**src/rtl/layer_ctrl_fsm.sv**
```systemverilog
// Host-command controller for the accelerator core: edge-qualified command decode,
// single-op launch with start/DMA pulses, watchdog, completion interrupt and layer chaining.
module layer_ctrl_fsm #(
    parameter int                 NUM_OPS    = 4,
    parameter int                 CTRL_W     = 4,
    parameter logic [NUM_OPS-1:0] RD_MASK    = 4'b1111,
    parameter logic [NUM_OPS-1:0] WR_MASK    = 4'b1110,
    parameter logic [NUM_OPS-1:0] CHAIN_MASK = 4'b1110,
    parameter int                 TO_W       = 20
) (
    input  logic               clk,
    input  logic               rst,
    input  logic [CTRL_W-1:0]  control,
    input  logic [NUM_OPS-1:0] complete,
    input  logic [TO_W-1:0]    timeout_cycles,
    output logic [1:0]         state,
    output logic [NUM_OPS-1:0] active_op,
    output logic [NUM_OPS-1:0] start,
    output logic               dma_rd_valid,
    output logic               dma_wr_valid,
    output logic               irq,
    output logic               err,
    output logic               busy,
    output logic               next_layer,
    output logic [15:0]        layer_count
);

    typedef enum logic [1:0] {
        S_IDLE = 2'd0,
        S_RUN  = 2'd1,
        S_DONE = 2'd2,
        S_ERR  = 2'd3
    } state_t;

    localparam logic [CTRL_W-1:0] CODE_ACK   = {CTRL_W{1'b1}};
    localparam logic [CTRL_W-1:0] CODE_ABORT = {{(CTRL_W-1){1'b1}}, 1'b0};

    state_t             state_q, state_d;
    logic [CTRL_W-1:0]  control_q;
    logic [NUM_OPS-1:0] active_op_q, active_op_d;
    logic [NUM_OPS-1:0] start_q, start_d;
    logic               dma_rd_q, dma_rd_d;
    logic               dma_wr_q, dma_wr_d;
    logic               next_layer_q, next_layer_d;
    logic [15:0]        layer_count_q, layer_count_d;
    logic [TO_W-1:0]    watchdog_q, watchdog_d;

    logic [NUM_OPS-1:0] code_onehot;
    logic               new_cmd;
    logic               start_cmd;
    logic               ack_cmd;
    logic               abort_cmd;
    logic               op_done;
    logic               timed_out;

    // Start code k+1 maps to one-hot op k; codes outside 1..NUM_OPS give all zeros.
    always_comb begin
        code_onehot = '0;
        for (int k = 0; k < NUM_OPS; k++) begin
            code_onehot[k] = (control == CTRL_W'(k + 1));
        end
    end

    assign new_cmd   = (control != control_q);
    assign start_cmd = new_cmd && (|code_onehot);
    assign ack_cmd   = new_cmd && (control == CODE_ACK);
    assign abort_cmd = new_cmd && (control == CODE_ABORT);
    assign op_done   = |(complete & active_op_q);
    assign timed_out = (timeout_cycles != '0) && (watchdog_q == timeout_cycles - TO_W'(1));

    always_comb begin
        state_d       = state_q;
        active_op_d   = active_op_q;
        start_d       = '0;
        dma_rd_d      = 1'b0;
        dma_wr_d      = 1'b0;
        next_layer_d  = 1'b0;
        layer_count_d = layer_count_q;
        watchdog_d    = watchdog_q;

        unique case (state_q)
            S_IDLE: begin
                if (start_cmd) begin
                    state_d     = S_RUN;
                    active_op_d = code_onehot;
                    start_d     = code_onehot;
                    dma_rd_d    = |(code_onehot & RD_MASK);
                    dma_wr_d    = |(code_onehot & WR_MASK);
                    watchdog_d  = '0;
                end
            end
            // Completion outranks abort, which outranks the watchdog.
            S_RUN: begin
                if (op_done) begin
                    state_d = S_DONE;
                end else if (abort_cmd) begin
                    state_d     = S_IDLE;
                    active_op_d = '0;
                end else if (timed_out) begin
                    state_d = S_ERR;
                end else begin
                    watchdog_d = watchdog_q + TO_W'(1);
                end
            end
            S_DONE: begin
                if (ack_cmd) begin
                    state_d     = S_IDLE;
                    active_op_d = '0;
                    if (|(active_op_q & CHAIN_MASK)) begin
                        next_layer_d  = 1'b1;
                        layer_count_d = layer_count_q + 16'd1;
                    end
                end
            end
            S_ERR: begin
                if (ack_cmd) begin
                    state_d     = S_IDLE;
                    active_op_d = '0;
                end
            end
            default: begin
                state_d     = S_IDLE;
                active_op_d = '0;
            end
        endcase
    end

    always_ff @(posedge clk) begin
        if (rst) begin
            state_q       <= S_IDLE;
            control_q     <= '0;
            active_op_q   <= '0;
            start_q       <= '0;
            dma_rd_q      <= 1'b0;
            dma_wr_q      <= 1'b0;
            next_layer_q  <= 1'b0;
            layer_count_q <= '0;
            watchdog_q    <= '0;
        end else begin
            state_q       <= state_d;
            control_q     <= control;
            active_op_q   <= active_op_d;
            start_q       <= start_d;
            dma_rd_q      <= dma_rd_d;
            dma_wr_q      <= dma_wr_d;
            next_layer_q  <= next_layer_d;
            layer_count_q <= layer_count_d;
            watchdog_q    <= watchdog_d;
        end
    end

    assign state        = state_q;
    assign active_op    = active_op_q;
    assign start        = start_q;
    assign dma_rd_valid = dma_rd_q;
    assign dma_wr_valid = dma_wr_q;
    assign next_layer   = next_layer_q;
    assign layer_count  = layer_count_q;
    assign busy         = (state_q != S_IDLE);
    assign irq          = (state_q == S_DONE) || (state_q == S_ERR);
    assign err          = (state_q == S_ERR);

endmodule

```
**config.mk**
```make
export PLATFORM = asap7
export DESIGN_NAME = layer_ctrl_fsm
export DESIGN_NICKNAME = d
export VERILOG_FILES = /design/src/rtl/layer_ctrl_fsm.sv
export SDC_FILE = /design/constraint.sdc
export NUM_CORES = 1
export LEC_CHECK = 0
export ABC_AREA = 1
export ABC_CLOCK_PERIOD_IN_PS = 260
export BUFFER_PORTS_ARGS = -buffer_cell BUFx2_ASAP7_75t_R
export CAP_MARGIN = 20
export CORE_UTILIZATION = 25
export CORNER = BC
export CTS_CLUSTER_SIZE = 14
export DETAILED_ROUTE_END_ITERATION = 12
export HOLD_SLACK_MARGIN = 12.0
export PLACE_DENSITY = 0.53
export SYNTH_ARGS = -nofsm -noshare
export SYNTH_HDL_FRONTEND = slang
export SYNTH_SLANG_ARGS = --single-unit
export TNS_END_PERCENT = 50
```
**constraint.sdc**
```tcl
# times in ps, capacitances in fF
create_clock -name clk -period 260 [get_ports clk]
set_input_delay 13 -clock clk [delete_from_list [all_inputs] [get_ports clk]]
set_output_delay 13 -clock clk [all_outputs]
set_load 1 [all_outputs]
```
# == After elaboration in Yosys (flattened, before gate mapping) ==
# Index checks and enable logic that the tools add are counted.
# word_totals
in_bits,30
register_bits,53
wordCells,72
out_inout_bits,32
# op_classes
n_eq_ne,18
n_addsub,3
mux,17
bitwise,5
reduce_logical,20
# op_table
operator,count
$mux W20,4
$pmux W20 S2,1
$add A20 B1 Y20 const B,1
$eq A20 B20 Y1,1
$reduce_bool A20 Y1,1
$sub A20 B1 Y20 const B,1
$add A16 B1 Y16 const B,1
$mux W4,4
$pmux W4 S3,1
$reduce_or A3 Y1,4
$mux W2,5
$ne A2 B2 Y1 const B,5
$eq A4 B2 Y1 const B,2
$eq A4 B4 Y1 const B,2
$reduce_or A4 Y1,2
$pmux W2 S3,1
$reduce_and A3 Y1,2
$reduce_and A5 Y1,1
$and A4 B4 Y4,1
$eq A2 B2 Y1 const B,2
$eq A4 B1 Y1 const B,1
$eq A4 B3 Y1 const B,1
$logic_and A1 B1 Y1,4
$ne A4 B4 Y1,1
other kinds (10),14

# == Logic depth before layout (Yosys ltp) ==
# logic_depth
word_depth,7
ltp_mapped,15

# == Worst setup path after synthesis ==
# Ideal clock, no wire load.
# synth_path
path_type,register -> register
start,register watchdog_q[1]
end,register watchdog_q[19]
setup_slack_ps,0.4
n_path_buf,0
required_ps,246.1
arrival_time_ps,245.8
path_stages_with_launch,13
synth_period_minus_slack_ps,259.6
setup_ps,13.9
cell_sequence,DFFHQNx1 -> NOR2x1 -> AND3x1 -> AND2x2 -> NAND2x1 -> NOR2x1 -> NAND2x1 -> NOR2x1 -> NAND2x1 -> OR2x2 -> AOI21x1 -> OAI21x1 -> AOI21x1
# synth_between
elab_chain_cells,5
word_cells_on_any_way,9
classes_between,add/sub: 1; eq/ne: 2; mux: 4; reduce/logical: 2
# synth_rtl
item,line_no,rtl
from (decl),46,"logic [TO_W-1:0] watchdog_q, watchdog_d;"
from (signal assigned),148,watchdog_q <= watchdog_d;
$add A20 B1 Y20,102,watchdog_d = watchdog_q + TO_W'(1);
$mux W20,99,end else if (timed_out) begin
$mux W20,96,end else if (abort_cmd) begin
$mux W20,94,if (op_done) begin
$pmux W20 S2,81,unique case (state_q)
# Parallel ways exist; a longest one is shown, timed or not. The select of a mux whose other input is x is not followed.
# A chain may end at the register's enable or synchronous reset.

# == Worst setup path after layout ==
# layout_path
start,register watchdog_q[1]
end,register watchdog_q[13]
# The elaborated chain is that of the path after synthesis.

==> results.cfg <==
[routing]
drc = 0
drtIter0Drc = 60
drtPass1Iterations = 3
num_vias = 4506
wl_per_cell_um = 1.69
vias_per_cell = 5.98
wl_um = 1280
detail-route-antenna-nets = 0

[clock_tree]
cts_max_level = 2
cts_sinks = 53
cts_tree = built
cts_root_buffer = BUFx4
clock_latency_ps = 47
clk_path_buf_depth = 2
cts_buffers = 5
clk_pin_slew_ps = 24

[critical_path]
path_class = reg -> reg
crit_start = watchdog_q[1]
crit_path_start_kind = flop
crit_required_ps = 295
end_kind = flop
cp.arrival_ps = 282
rr_startpoint = watchdog_q[1]
path_max_fanout = 5

[final_layout]
fin_cells = 753
n_antenna_cell = 0
fin_area_um2 = 74.2
drive_gt1_share_pct = 28.3
mostFrequentLayoutCell = INVx1
layout.nets = 664
area_growth_syn_to_layout_pct = 15.6
layout_common_cells = INVx1, BUFx2, NOR2x1

[sta]
setup_tns_ps = 0
fmax_mhz = 4040
finalCritPeriodShare_pct = 95.1
fin_hold_ws_ps = 14.0
setup_viol = 0
rsz0062_at_grt = no
worst_slew_pin_slew_ps = 99.4
fin_skew_ps = 4.31
maxSlewViolCount = 0
layout_setup_ws_ps = 12.6
slew_headroom_pct = 69.0
period_minus_slack_ps = 247
hold_viol_final = 0

[placed_design]
hpwl_um = 975
placed_cells = 727
port-buffer-count = 61
globalplace.congestion = 0.517
place_area_um2 = 71.9
dp_slack_ps = 6.07

[floorplan]
die-height_um = 18.0
die_x_um = 18.0
coreArea_um2 = 255
die_area_um2 = 325
rows = 59
initial_core_util_pct = 25.2
ios = 62

[synthesis]
ys_types = 30
synth_fp_nets = 577
syn_inst = 547
ys_warn_count = 1
synth_area_um2 = 64.2
synth_area_leaders = DFFHQNx1, NAND3x1, NOR2x1
yosysTopAreaCell = DFFHQNx1
synth-seq-cells = 53
ys_seq_area_share_pct = 24.1
synth_top_area_share_pct = 24.1
avgSynthCellArea_um2 = 0.117

[global_routing]
grtUsageTotal_pct = 4.87
grt_pass1_vias = 4271
grt_start_max_net_pins = 22
grt_overflow = 0
grt_pass1_wl_um = 2070

[power_and_ir_drop]
irDropWorstVdd_v = 0.00374
p_per_area_mw_per_mm2 = 13500
p_leak_nw = 46.5

[flow_run]
drv_cap = 0

[hold_path]
hp-class = in -> reg
hp-start = control[2]

[run_status]
run_status = completed
==> stage by stage <==
step | power (mW) | util (%)
floorplan | 0.758 | -
global placement | 0.828 | 28.2
detailed placement | 0.827 | 28.2
CTS | 1.01 | 29.1
global route | 1.04 | 29.1
finish | 1.00 | 29.1
==> synthesized netlist by cell type <==
library cell and instances:
NAND3x1 34, NAND2x1 51, AOI211x1 2, BUFx3 3, OA21x2 8, OR2x2 3
OR4x1 3, NAND2x2 4, AND5x1 1, NOR3x1 5, NOR2x1 62, DFFHQNx1 53
OAI21x1 41, AND2x2 22, OR3x1 2, AND2x4 1, BUFx12f 4, XNOR2x2 11
AND4x1 4, BUFx2 11, AOI21x1 45, XOR2x2 17, NAND3x2 3, XNOR2x1 1
INVx1 96, AO22x1 1, AOI221x1 1, NOR2x2 3, AO21x1 22, AND3x1 33
==> repair_timing <==
| action | 4_1_cts | 5_1_grt |
|---|---|---|
| endpoints found under the hold margin | 20 | 0 |
| hold buffers | 18 | 0 |
| setup endpoints to repair | 0 | 17 |
| resized for setup | 0 | 3 |
| setup buffers | 0 | 0 |
==> state kept, by name (all words and copies together) (netlist names) <==
name	flops
active_op	4
control_q	4
dma_rd_valid	1
dma_wr_valid	1
layer_count	16
next_layer	1
start	4
state	2
watchdog_q	20
==> where the power goes <==
| group | internal, mW | switching, mW | total, mW | leakage (nW) |
|---|---|---|---|---|
| clock | 0.0631 | 0.117 | 0.180 | 0.647 |
| combinational | 0.178 | 0.288 | 0.466 | 37.1 |
| sequential | 0.338 | 0.0155 | 0.354 | 8.75 |
| total | 0.579 | 0.421 | 1.00 | 46.5 |
==> critical path, cell delays in order (launching register included) <==
cell	delay [ps]
DFFHQNx2	51
NOR2x1	13
AND3x1	14
AND2x2	18
NAND2x1	14
NOR2x1	14
NAND2x1	26
INVx1	18
NAND3x1	23
OAI21x1	12
AOI21x1	12
OAI21x1	11
AOI21x1	8
==> metal layers <==
layer	wire, um	vias up	global-route usage [%]	part of all wire (%)
M1	-	1915	-	-
M2	601	2429	12.4	47
M3	559	136	8.76	44
M4	89	26	1.84	7.0
M5	24	0	0.900	1.9
M6	0	0	0	0
M7	0	-	0	0
==> final timing paths <==
kind | cells after the start | slack (ps) | to
worst max-delay path | 12 | 13 | watchdog_q[13]
worst min-delay path | 4 | 14 | start[3]
worst max register to register | 12 | 13 | watchdog_q[13]
worst min register to register | 1 | 44 | layer_count[3]
==> area by class of cell <==
class	count	area, um^2
clock buffer	6	0.627
clock inverter	2	0.219
fill	1195	180
inverter	96	4.20
multi-input combinational	380	42.4
sequential	53	15.5
tap	118	3.44
timing repair buffer	98	7.77
==> kinds of logic (layout without fill, tap and decap cells) <==
group	after synthesis	after routing	synth area share, %
buffers and inverters	114	202	9.84
flip-flops	53	53	24.1
AND/OR/NAND/NOR	231	231	37.8
XOR/XNOR	29	29	7.27
AO/OA/AOI/OAI	120	120	21.0
Power figures use the tool's default switching activity.
